--- src/rtl/cpu_types_pkg.sv ---
// Shared CPU types: ALU word/opcode and the requester vector used by the
// shared-ALU arbiter.
package cpu_types_pkg;

  parameter int WORD_W = 32;
  typedef logic [WORD_W-1:0] word_t;

  typedef enum logic [2:0] {
    ALU_ADD = 3'd0,
    ALU_SUB = 3'd1,
    ALU_AND = 3'd2,
    ALU_OR  = 3'd3,
    ALU_XOR = 3'd4
  } aluop_t;

  // Number of execute-stage requesters sharing the ALU.
  parameter int ALU_NREQ = 2;
  typedef logic [ALU_NREQ-1:0] alureq_t;

endpackage

--- src/rtl/rr_arbiter2.sv ---
// Two-requester arbiter for the shared ALU. Round-robin by default; with
// ALU_ARB_FIXED_PRIO_EN defined requester 0 always wins contention and no
// fairness state is kept.
module rr_arbiter2
  import cpu_types_pkg::*;
#(
  parameter bit RESET_PRIO = 1'b0
) (
  input  logic    CLK,
  input  logic    RST,
  input  alureq_t req_valid,
  input  logic    slot_free,
  output logic    grant_id,
  output logic    grant_valid
);

`ifdef ALU_ARB_FIXED_PRIO_EN

  // Fixed priority: requester 1 only wins when requester 0 is idle.
  always_comb begin
    grant_id    = 1'b0;
    grant_valid = 1'b0;
    if (req_valid[0]) begin
      grant_id = 1'b0;
    end else begin
      grant_id = 1'b1;
    end
    if (slot_free && (req_valid != 2'b00)) begin
      grant_valid = 1'b1;
    end else begin
      grant_valid = 1'b0;
    end
  end

`else

  logic last_grant_q;
  logic last_grant_d;

  // Fairness pointer moves only when a grant is actually accepted.
  always_comb begin
    last_grant_d = last_grant_q;
    if (grant_valid) begin
      last_grant_d = grant_id;
    end else begin
      last_grant_d = last_grant_q;
    end
  end

  // Fairness pointer register; reset so RESET_PRIO wins the first contention.
  always_ff @(posedge CLK) begin
    if (RST) begin
      last_grant_q <= ~RESET_PRIO;
    end else begin
      last_grant_q <= last_grant_d;
    end
  end

  // Round-robin select: a lone requester wins, contention goes to the
  // requester that was not granted last.
  always_comb begin
    grant_id    = 1'b0;
    grant_valid = 1'b0;
    case (req_valid)
      2'b01:   grant_id = 1'b0;
      2'b10:   grant_id = 1'b1;
      2'b11:   grant_id = ~last_grant_q;
      default: grant_id = 1'b0;
    endcase
    if (slot_free && (req_valid != 2'b00)) begin
      grant_valid = 1'b1;
    end else begin
      grant_valid = 1'b0;
    end
  end

`endif

endmodule

--- src/rtl/alu_arbiter.sv ---
// Shares one combinational ALU between two execute-stage requesters.
// Arbitrates with rr_arbiter2, drives the ALU from the granted requester and
// captures the ALU result into a one-entry registered output slot tagged with
// the issuing requester. Optional build macro: ALU_ARB_FIXED_PRIO_EN selects
// fixed priority (requester 0 first) instead of round-robin.
module alu_arbiter
  import cpu_types_pkg::*;
#(
  parameter bit RESET_PRIO = 1'b0
) (
  input  logic                   CLK,
  input  logic                   RST,
  input  alureq_t                req_valid,
  output alureq_t                req_ready,
  input  aluop_t  [ALU_NREQ-1:0] req_aluop,
  input  word_t   [ALU_NREQ-1:0] req_porta,
  input  word_t   [ALU_NREQ-1:0] req_portb,
  output alureq_t                resp_valid,
  input  alureq_t                resp_ready,
  output word_t                  resp_portout,
  output logic                   resp_negative,
  output logic                   resp_overflow,
  output logic                   resp_zero,
  output aluop_t                 alu_aluop,
  output word_t                  alu_porta,
  output word_t                  alu_portb,
  input  word_t                  alu_portout,
  input  logic                   alu_negative,
  input  logic                   alu_overflow,
  input  logic                   alu_zero
);

  logic  out_valid_q, out_valid_d;
  logic  out_id_q,    out_id_d;
  word_t result_q,    result_d;
  logic  neg_q,       neg_d;
  logic  ovf_q,       ovf_d;
  logic  zero_q,      zero_d;

  logic  slot_free_s;
  logic  grant_id_s;
  logic  grant_valid_s;

  // The slot can take a new result when empty or being consumed by its owner
  // this cycle; nothing is accepted while reset is asserted.
  assign slot_free_s = ~RST & (~out_valid_q | resp_ready[out_id_q]);

  rr_arbiter2 #(
    .RESET_PRIO (RESET_PRIO)
  ) u_arb (
    .CLK         (CLK),
    .RST         (RST),
    .req_valid   (req_valid),
    .slot_free   (slot_free_s),
    .grant_id    (grant_id_s),
    .grant_valid (grant_valid_s)
  );

  // Accept handshake: only the granted requester sees ready.
  always_comb begin
    req_ready = 2'b00;
    if (grant_valid_s) begin
      req_ready[grant_id_s] = 1'b1;
    end else begin
      req_ready = 2'b00;
    end
  end

  // ALU operand mux: granted requester passes straight through, else all zero.
  always_comb begin
    alu_aluop = ALU_ADD;
    alu_porta = {WORD_W{1'b0}};
    alu_portb = {WORD_W{1'b0}};
    if (grant_valid_s) begin
      alu_aluop = req_aluop[grant_id_s];
      alu_porta = req_porta[grant_id_s];
      alu_portb = req_portb[grant_id_s];
    end else begin
      alu_aluop = ALU_ADD;
      alu_porta = {WORD_W{1'b0}};
      alu_portb = {WORD_W{1'b0}};
    end
  end

  // Output slot next state: load on accept (also covers consume+accept),
  // empty on consume alone, otherwise hold the result stable.
  always_comb begin
    out_valid_d = out_valid_q;
    out_id_d    = out_id_q;
    result_d    = result_q;
    neg_d       = neg_q;
    ovf_d       = ovf_q;
    zero_d      = zero_q;
    if (grant_valid_s) begin
      out_valid_d = 1'b1;
      out_id_d    = grant_id_s;
      result_d    = alu_portout;
      neg_d       = alu_negative;
      ovf_d       = alu_overflow;
      zero_d      = alu_zero;
    end else if (out_valid_q && resp_ready[out_id_q]) begin
      out_valid_d = 1'b0;
    end else begin
      out_valid_d = out_valid_q;
    end
  end

  // Output slot registers; reset drops any pending result.
  always_ff @(posedge CLK) begin
    if (RST) begin
      out_valid_q <= 1'b0;
      out_id_q    <= 1'b0;
      result_q    <= {WORD_W{1'b0}};
      neg_q       <= 1'b0;
      ovf_q       <= 1'b0;
      zero_q      <= 1'b0;
    end else begin
      out_valid_q <= out_valid_d;
      out_id_q    <= out_id_d;
      result_q    <= result_d;
      neg_q       <= neg_d;
      ovf_q       <= ovf_d;
      zero_q      <= zero_d;
    end
  end

  // Response valid is the slot owner, one-hot.
  always_comb begin
    resp_valid = 2'b00;
    if (out_valid_q) begin
      resp_valid[out_id_q] = 1'b1;
    end else begin
      resp_valid = 2'b00;
    end
  end

  assign resp_portout  = result_q;
  assign resp_negative = neg_q;
  assign resp_overflow = ovf_q;
  assign resp_zero     = zero_q;

endmodule
--- config.mk ---
export PLATFORM = asap7
export DESIGN_NAME = alu_arbiter
export DESIGN_NICKNAME = d
export VERILOG_FILES = /design/src/rtl/cpu_types_pkg.sv /design/src/rtl/rr_arbiter2.sv /design/src/rtl/alu_arbiter.sv
export SDC_FILE = /design/constraint.sdc
export NUM_CORES = 1
export LEC_CHECK = 0
export ABC_AREA = 1
export BUFFER_PORTS_ARGS = -buffer_cell BUFx2_ASAP7_75t_R
export CAP_MARGIN = 20
export CORE_AREA = 1 1 11.8 12
export CORNER = WC
export DETAILED_ROUTE_END_ITERATION = 8
export DIE_AREA = 0 0 12.8 13
export PLACE_DENSITY = 0.89
export SLEW_MARGIN = 20
export SYNTH_ARGS = -nofsm -noshare
export SYNTH_HDL_FRONTEND = slang
export SYNTH_SLANG_ARGS = --single-unit
--- constraint.sdc ---
# times in ps, capacitances in fF
create_clock -name CLK -period 430 [get_ports CLK]
set_input_delay 43 -clock CLK [delete_from_list [all_inputs] [get_ports CLK]]
set_output_delay 43 -clock CLK [all_outputs]
set_load 3 [all_outputs]
==> flow_results.xml, run 1 <==
<?xml version="1.0" encoding="UTF-8"?>
<metrics>
  <group name="setup_path">
    <metric name="cp.buffers_inverters" unit="">4</metric>
    <metric name="setup.worst_path.start_class" unit="">flop</metric>
    <metric name="worstPathArrival" unit="ps">419</metric>
    <metric name="worst_setup_path_class" unit="">reg2out</metric>
    <metric name="required" unit="ps">387</metric>
    <metric name="crit_path_max_fanout" unit="">18</metric>
    <metric name="worst_path_max_delay_cell" unit="">DFFHQNx1</metric>
    <metric name="cell_chain_critical_path" unit="">INVx2, NAND2x2, NAND2x1, OAI21x1, BUFx6f, BUFx12f, AOI21x1, BUFx3</metric>
    <metric name="worstSetupEndpointType" unit="">output port</metric>
    <metric name="timing.critical_path.max_delay_family" unit="">buffers and inverters</metric>
    <metric name="slowest_delay" unit="ps">99</metric>
  </group>
  <group name="global_route">
    <metric name="grt_pass1_wl" unit="µm">2370</metric>
    <metric name="m2_usage" unit="%">22.1</metric>
    <metric name="global_route.usage.m4" unit="%">4.86</metric>
    <metric name="grt_start_max_net_pins" unit="">45</metric>
    <metric name="global_route_total_overflow" unit="">0</metric>
    <metric name="most_crowded_layer_gr" unit="">M2</metric>
    <metric name="grt_util_overall" unit="%">10.9</metric>
    <metric name="gr-usage-m3" unit="%">21.6</metric>
    <metric name="first_global_vias" unit="">5043</metric>
  </group>
  <group name="die">
    <metric name="initial_core_util" unit="%">43.1</metric>
    <metric name="die_h" unit="µm">13</metric>
    <metric name="die_area" unit="µm²">166</metric>
    <metric name="rows" unit="">40</metric>
    <metric name="number_of_primary_i_o_pins" unit="">281</metric>
    <metric name="core" unit="µm²">116</metric>
    <metric name="die_width" unit="µm">12.8</metric>
  </group>
  <group name="worst_hold_path">
    <metric name="holdCritPathClass" unit="">in2reg</metric>
  </group>
  <group name="timing">
    <metric name="final_setup_violations" unit="">68</metric>
    <metric name="unrepaired_setup_endpoints_after_global_routing" unit="">yes</metric>
    <metric name="finalWorstSetupSlack" unit="ps">-31.5</metric>
    <metric name="pins_over_slew_limit" unit="">0</metric>
    <metric name="final_min_period" unit="ps">462</metric>
    <metric name="achievable-frequency" unit="MHz">2170</metric>
    <metric name="finClkSkew" unit="ps">4.88</metric>
    <metric name="timing.max_slew.rel_slack" unit="%">32.4</metric>
    <metric name="finalHoldViolations" unit="">0</metric>
    <metric name="layout_worst_path_cycle_share" unit="%">107</metric>
    <metric name="max_slew.worst_pin.slew" unit="ps">216</metric>
  </group>
  <group name="power">
    <metric name="share_clk_of_total_power" unit="%">23.0</metric>
    <metric name="power.switching_fraction" unit="%">35.5</metric>
    <metric name="power.internal" unit="µW">205</metric>
    <metric name="combinationalPowerShare" unit="%">46.6</metric>
    <metric name="power_frac_seq" unit="%">30.4</metric>
    <metric name="total_leakage_power" unit="nW">1000</metric>
    <metric name="irDropWorstVdd" unit="V">0.00250</metric>
    <metric name="pwr_density_cell" unit="mW/mm²">4060</metric>
    <metric name="power.net_switching" unit="µW">114</metric>
    <metric name="power" unit="µW">320</metric>
  </group>
  <group name="clock_network">
    <metric name="clkSinkCount" unit="">38</metric>
    <metric name="cts_tree" unit="">built</metric>
    <metric name="worstSkewPairLatency" unit="ps">80</metric>
    <metric name="cts-buffers-inserted" unit="">5</metric>
    <metric name="clock_tree.root_cell" unit="">BUFx4</metric>
    <metric name="cts.reportedPaths.clkPinSlew" unit="ps">36</metric>
    <metric name="max-clock-path-buffers" unit="">2</metric>
    <metric name="cts-htree-levels" unit="">2</metric>
  </group>
  <group name="logic_synthesis">
    <metric name="top_cell_type_by_total_area_after_synthesis" unit="">NAND2x1</metric>
    <metric name="postSynth.topFlopCell" unit="">DFFHQNx1</metric>
    <metric name="synth-seq-area-share" unit="%">22.2</metric>
    <metric name="synth-warning-count" unit="">1</metric>
    <metric name="synthesis.instances" unit="">476</metric>
    <metric name="netlist_top_cells_count" unit="">175 x NAND2x1, 76 x INVx1, 69 x AOI21x1</metric>
    <metric name="synth.distinct_cells" unit="">16</metric>
    <metric name="asyncSetResetFlopFracSynth" unit="%">0</metric>
    <metric name="synth_area" unit="µm²">50.0</metric>
    <metric name="count_leader_synth" unit="">NAND2x1</metric>
    <metric name="postSynthNetCount" unit="">651</metric>
    <metric name="syn_area_per_cell" unit="µm²">0.105</metric>
    <metric name="ys_ff_latch" unit="">38</metric>
    <metric name="netlist_top_cells_area" unit="">NAND2x1 31%, DFFHQNx1 22%, AOI21x1 16%</metric>
    <metric name="synth_top_area_share" unit="%">30.6</metric>
  </group>
  <group name="placement">
    <metric name="dp_hpwl" unit="µm">1210</metric>
    <metric name="placement.cell_area" unit="µm²">71.4</metric>
    <metric name="dp_slack" unit="ps">28.9</metric>
    <metric name="io_buffer_count" unit="">280</metric>
    <metric name="gp_congestion" unit="">0.569</metric>
  </group>
  <group name="detailed_routing">
    <metric name="via_to_cell_ratio" unit="">5.79</metric>
    <metric name="routed_wire_length_per_instance" unit="µm">1.74</metric>
    <metric name="wl" unit="µm">1530</metric>
    <metric name="drt_iter0_drc" unit="">80</metric>
    <metric name="first_pass_iters" unit="">4</metric>
    <metric name="num_vias" unit="">5071</metric>
    <metric name="postRouteAntennaNets" unit="">0</metric>
    <metric name="drcViolationCount" unit="">0</metric>
  </group>
  <group name="finish">
    <metric name="filler_cell_count_in_the_final_layout" unit="">594</metric>
    <metric name="design.final.nets" unit="">970</metric>
    <metric name="syn2layout_area_growth" unit="%">57.6</metric>
    <metric name="insertedDiodeCount" unit="">0</metric>
    <metric name="finalInstanceArea" unit="µm²">78.8</metric>
    <metric name="layout-drive-gt1-share" unit="%">45.2</metric>
  </group>
  <group name="outcome">
    <metric name="outcome" unit="">finished, violations left</metric>
    <metric name="violations_in_the_final_reports" unit="">setup timing</metric>
  </group>
  <group name="run">
    <metric name="maxCapViolations" unit="">0</metric>
  </group>
</metrics>
[state kept, by name, summed over array words and instances (netlist names)]
signal	cells
resp_negative	1
out_id_q	1
u_arb.last_grant_q	1
out_valid_q	1
resp_portout	32
resp_zero	1
resp_overflow	1
[layout make-up]
class	count	area (µm²)	share of cell area (%)
clock buffers	8	1.27	1.61
inverters	79	3.56	4.52
multi-input cells	326	32.0	40.6
flip-flops and latches	38	11.1	14.1
well taps	80	2.33	2.96
repair buffers	345	28.6	36.3
[cell usage in the layout, fill, tap and decap left out]
cell type and instances:
AOI21x1 69, INVx6 1, BUFx3 62, INVx2 2, NAND3x1 3, BUFx2 267
AND2x4 1, NOR2x1 38, OAI21x1 37, BUFx4 6, BUFx24 1, DFFHQNx1 38
BUFx12f 11, BUFx10 3, BUFx4f 1, BUFx6f 2, INVx1 76, NAND2x2 1
OA21x2 2, NAND2x1 175
[path summary, 6_finish.rpt]
check,cells after the start,end,start,slack [ps]
max,8,alu_portb[16],out_id_q,-32
max reg2reg,9,resp_portout[13],out_id_q,23
min reg2reg,3,u_arb.last_grant_q,u_arb.last_grant_q,96
min,3,out_valid_q,RST,2
[routing by layer]
metal / routed length, µm / vias up / share of wire, %
M7: 0 / - / 0
M6: 0 / 0 / 0
M5: 129 / 2 / 8.4
M4: 272 / 147 / 18
M3: 679 / 438 / 44
M2: 446 / 2420 / 29
M1: - / 2064 / -
[cells by family (layout without fill, tap and decap cells)]
| family | count (synthesis) | in the layout | share of synthesized area (%) |
|---|---|---|---|
| and+or+nand+nor | 218 | 218 | 38.8 |
| buffers and inverters | 112 | 432 | 13.9 |
| AOI/OAI and AO/OA | 108 | 108 | 25.1 |
| DFF | 38 | 38 | 22.2 |
[tightest hold or removal path: cells and delay by family]
family | cells | cell delay (ps)
buffers and inverters | 2 | 36
AOI/OAI and AO/OA | 1 | 25
[power groups by stage]
stage	Combinational, mW	Sequential [mW]	Clock [mW]
floorplan	0.0858	0.0997	0
global placement	0.132	0.100	0
detailed placement	0.133	0.100	0
CTS	0.147	0.0972	0.0743
global route	0.156	0.0977	0.0764
finish	0.149	0.0973	0.0737
[stage by stage]
stage                     utilization (%)  TNS (ps)  cells  hold WS, ps
final                                67.9     -1641    876         1.53
after global routing                 67.9     -2910    876         2.92
after CTS                            67.3     -1909    871        0.881
after detailed placement             61.5         0    821         77.4
after global placement               61.5         0    821         76.9
after floorplan                         -         0    476         49.6
[what timing repair did]
item / CTS / global route
gates cloned: 1 / 1
setup buffers: 6 / 4
endpoints found under the setup margin: 68 / 90
pin swaps: 0 / 1
hold buffers: 35 / 0
resized for setup: 81 / 7
endpoints found under the hold margin: 35 / 0
No activity file was read; power rests on OpenSTA's default activity.
==> run 2: changes to the inputs <==
--- a/config.mk
+++ b/config.mk
@@ -9,11 +9,12 @@
 export BUFFER_PORTS_ARGS = -buffer_cell BUFx2_ASAP7_75t_R
 export CAP_MARGIN = 20
-export CORE_AREA = 1 1 11.8 12
+export CORE_AREA = 1 1 11.5 11.7
 export CORNER = WC
 export DETAILED_ROUTE_END_ITERATION = 8
-export DIE_AREA = 0 0 12.8 13
-export PLACE_DENSITY = 0.89
+export DIE_AREA = 0 0 12.5 12.7
+export PLACE_DENSITY = 0.93
 export SLEW_MARGIN = 20
 export SYNTH_ARGS = -nofsm -noshare
 export SYNTH_HDL_FRONTEND = slang
 export SYNTH_SLANG_ARGS = --single-unit
+export TNS_END_PERCENT = 5
==> constraint.sdc (replaced) <==
# times in ps, capacitances in fF
create_clock -name CLK -period 565 [get_ports CLK]
set_input_delay 141.25 -clock CLK [delete_from_list [all_inputs] [get_ports CLK]]
set_output_delay 141.25 -clock CLK [all_outputs]
set_load 3 [all_outputs]
==> run 2 against run 1 <==
  * First-iteration DRC count shrank 55%
  * Routed wire length shrank 2.5%
  * Final area shrank 6.1%
  * Largest power group unchanged
  * Critical path type unchanged
  * The run now ends clean
  * Count of clock-buffer cells in the layout shrank 2
==> flow_results.xml, run 2 (synthesis results as in run 1) <==
<?xml version="1.0" encoding="UTF-8"?>
<metrics>
  <group name="clock_network">
    <metric name="clkSinkCount" unit="">38</metric>
    <metric name="cts-buffers-inserted" unit="">5</metric>
    <metric name="max-clock-path-buffers" unit="">2</metric>
    <metric name="worstSkewPairLatency" unit="ps">75</metric>
    <metric name="cts-htree-levels" unit="">2</metric>
    <metric name="cts_tree" unit="">built</metric>
    <metric name="cts.reportedPaths.clkPinSlew" unit="ps">50</metric>
    <metric name="hold_buffers" unit="">0</metric>
    <metric name="clock_tree.root_cell" unit="">BUFx2</metric>
  </group>
  <group name="global_route">
    <metric name="grt_start_max_net_pins" unit="">52</metric>
    <metric name="global_route_total_overflow" unit="">0</metric>
    <metric name="grt_util_overall" unit="%">10.8</metric>
    <metric name="first_global_vias" unit="">4725</metric>
    <metric name="grt_pass1_wl" unit="µm">2230</metric>
  </group>
  <group name="timing">
    <metric name="final_min_period" unit="ps">557</metric>
    <metric name="max_slew.worst_pin.slew" unit="ps">216</metric>
    <metric name="finalHoldViolations" unit="">0</metric>
    <metric name="pins_over_slew_limit" unit="">0</metric>
    <metric name="finClkSkew" unit="ps">6.13</metric>
    <metric name="layout_worst_path_cycle_share" unit="%">98.6</metric>
    <metric name="timing.max_slew.rel_slack" unit="%">32.5</metric>
    <metric name="achievable-frequency" unit="MHz">1790</metric>
    <metric name="unrepaired_setup_endpoints_after_global_routing" unit="">yes</metric>
    <metric name="final_setup_violations" unit="">0</metric>
  </group>
  <group name="power">
    <metric name="irDropWorstVdd" unit="V">0.00136</metric>
    <metric name="combinationalPowerShare" unit="%">51.1</metric>
    <metric name="power_frac_seq" unit="%">35.4</metric>
    <metric name="power" unit="µW">208</metric>
    <metric name="share_clk_of_total_power" unit="%">13.4</metric>
    <metric name="power.net_switching" unit="µW">81.4</metric>
    <metric name="pwr_density_cell" unit="mW/mm²">2810</metric>
    <metric name="power.internal" unit="µW">126</metric>
    <metric name="power.switching_fraction" unit="%">39.1</metric>
    <metric name="total_leakage_power" unit="nW">923</metric>
  </group>
  <group name="finish">
    <metric name="layout.cells.most_common_list" unit="">237 x BUFx2, 175 x NAND2x1, 76 x INVx1</metric>
    <metric name="layout.cells.most_common" unit="">BUFx2</metric>
    <metric name="design.final.nets" unit="">931</metric>
    <metric name="largest_register_ff_count" unit="">32</metric>
    <metric name="insertedDiodeCount" unit="">0</metric>
    <metric name="ff_latch_area" unit="µm²">11.1</metric>
    <metric name="finalInstanceArea" unit="µm²">74.0</metric>
    <metric name="total_area_of_multi_input_combinational_cells" unit="µm²">32.0</metric>
    <metric name="syn2layout_area_growth" unit="%">48.0</metric>
    <metric name="layout-drive-gt1-share" unit="%">42.3</metric>
    <metric name="filler_cell_count_in_the_final_layout" unit="">550</metric>
    <metric name="finalNonFillerCells" unit="">833</metric>
  </group>
  <group name="setup_path">
    <metric name="worst_r2r_endpoint" unit="">resp_portout[11]</metric>
    <metric name="required" unit="ps">424</metric>
    <metric name="worst_setup_path_class" unit="">reg2out</metric>
    <metric name="reg2reg_depth" unit="">10</metric>
    <metric name="setup.worst_path.start_class" unit="">flop</metric>
    <metric name="crit_path_max_fanout" unit="">11</metric>
    <metric name="worstPathArrival" unit="ps">416</metric>
    <metric name="worst_path_most_repeated_cell" unit="">BUFx6f</metric>
    <metric name="worstSetupEndpointType" unit="">output port</metric>
    <metric name="regToRegStartpoint" unit="">out_id_q</metric>
    <metric name="r2r_setup_slack" unit="ps">48</metric>
    <metric name="slowest_delay" unit="ps">107</metric>
    <metric name="cell_chain_critical_path" unit="">INVx2, NAND2x2, NAND2x1, OAI21x1, BUFx6f, BUFx6f, AOI21x1, BUFx2</metric>
    <metric name="worst_path_max_delay_cell" unit="">DFFHQNx1</metric>
  </group>
  <group name="die">
    <metric name="die_area" unit="µm²">159</metric>
    <metric name="initial_core_util" unit="%">45.6</metric>
    <metric name="number_of_primary_i_o_pins" unit="">281</metric>
    <metric name="die_h" unit="µm">12.7</metric>
    <metric name="die_width" unit="µm">12.5</metric>
    <metric name="core" unit="µm²">110</metric>
    <metric name="rows" unit="">39</metric>
  </group>
  <group name="run">
    <metric name="maxCapViolations" unit="">0</metric>
  </group>
  <group name="worst_hold_path">
    <metric name="min_to" unit="">resp_portout[9]</metric>
    <metric name="holdCritPathClass" unit="">in2reg</metric>
    <metric name="min_from" unit="">alu_portout[9]</metric>
    <metric name="holdPathStages" unit="">3</metric>
  </group>
  <group name="placement">
    <metric name="dp_hpwl" unit="µm">1260</metric>
    <metric name="gp_congestion" unit="">0.570</metric>
    <metric name="place_inst" unit="">819</metric>
    <metric name="placement.cell_area" unit="µm²">71.5</metric>
    <metric name="io_buffer_count" unit="">280</metric>
  </group>
  <group name="detailed_routing">
    <metric name="first_pass_iters" unit="">4</metric>
    <metric name="drcViolationCount" unit="">0</metric>
    <metric name="routed-wl-m3" unit="µm">659</metric>
    <metric name="drt_iter0_drc" unit="">36</metric>
    <metric name="wl" unit="µm">1490</metric>
    <metric name="detail_route_m4_wl" unit="µm">305</metric>
    <metric name="routed_wire_length_per_instance" unit="µm">1.79</metric>
    <metric name="postRouteAntennaNets" unit="">0</metric>
    <metric name="num_vias" unit="">4791</metric>
    <metric name="via_to_cell_ratio" unit="">5.75</metric>
    <metric name="wl_m2" unit="µm">427</metric>
  </group>
  <group name="outcome">
    <metric name="outcome" unit="">finished clean</metric>
  </group>
</metrics>
run 2: cell count changes in the layout (fill, tap and decap cells not counted), sizes merged:
cell  previous run  this run
BUF            353       312
run 2: repair_timing:
item                       in CTS  in global routing
setup endpoints to repair      68                 68
pin swaps                       1                  0
cloned                          2                  0
resized for setup              11                 60
setup buffers                   5                  1
run 2: critical path, delay by kind of cell, from the launching register on:
family,cells,cell delay (ps)
buf+inv,4,148
simple gates,2,41
flops,1,107
compound gates,2,42
run 2: stage by stage:
step	hold WS, ps	setup slack, ps	utilization [%]	TNS (ps)
after floorplan	95.0	72.3	-	0
after global placement	96.6	17.7	65.1	0
after detailed placement	97.7	14.8	65.1	0
after CTS	84.0	2.46	66.4	0
after global routing	79.1	-16.4	67.4	-577
final	85.2	7.70	67.4	0
run 2: worst max path at each step:
stage                          to  depth (start not counted)  slack, ps     startpoint
floorplan            alu_porta[0]                          7         72   req_valid[0]
global placement    alu_portb[29]                          7         18  resp_ready[0]
detailed placement  alu_portb[29]                          7         15  resp_ready[0]
CTS                 alu_portb[29]                          8          2       out_id_q
global route        alu_porta[17]                          8        -16       out_id_q
finish              alu_porta[17]                          8          8       out_id_q
run 2: layout make-up:
class,instances,share of cell area [%]
tap,78,3.07
multi-input combinational,326,43.2
inverter,79,4.77
clock buffer,6,0.650
sequential,38,15.0
timing repair buffer,306,33.3
run 2: routing by layer:
layer / track usage (%) / share of wire, %
M2: 21.1 / 29
M3: 20.9 / 44
M4: 7.13 / 20
M5: 4.15 / 6.5
M6: 0 / 0
M7: 0 / 0
run 2: power groups by stage:
stage | combinational [mW] | clock (mW) | sequential (mW)
after floorplan | 0.0654 | 0 | 0.0759
after global routing | 0.111 | 0.0306 | 0.0742
after CTS | 0.104 | 0.0284 | 0.0739
after global placement | 0.101 | 0 | 0.0762
final | 0.107 | 0.0279 | 0.0738
after detailed placement | 0.101 | 0 | 0.0764
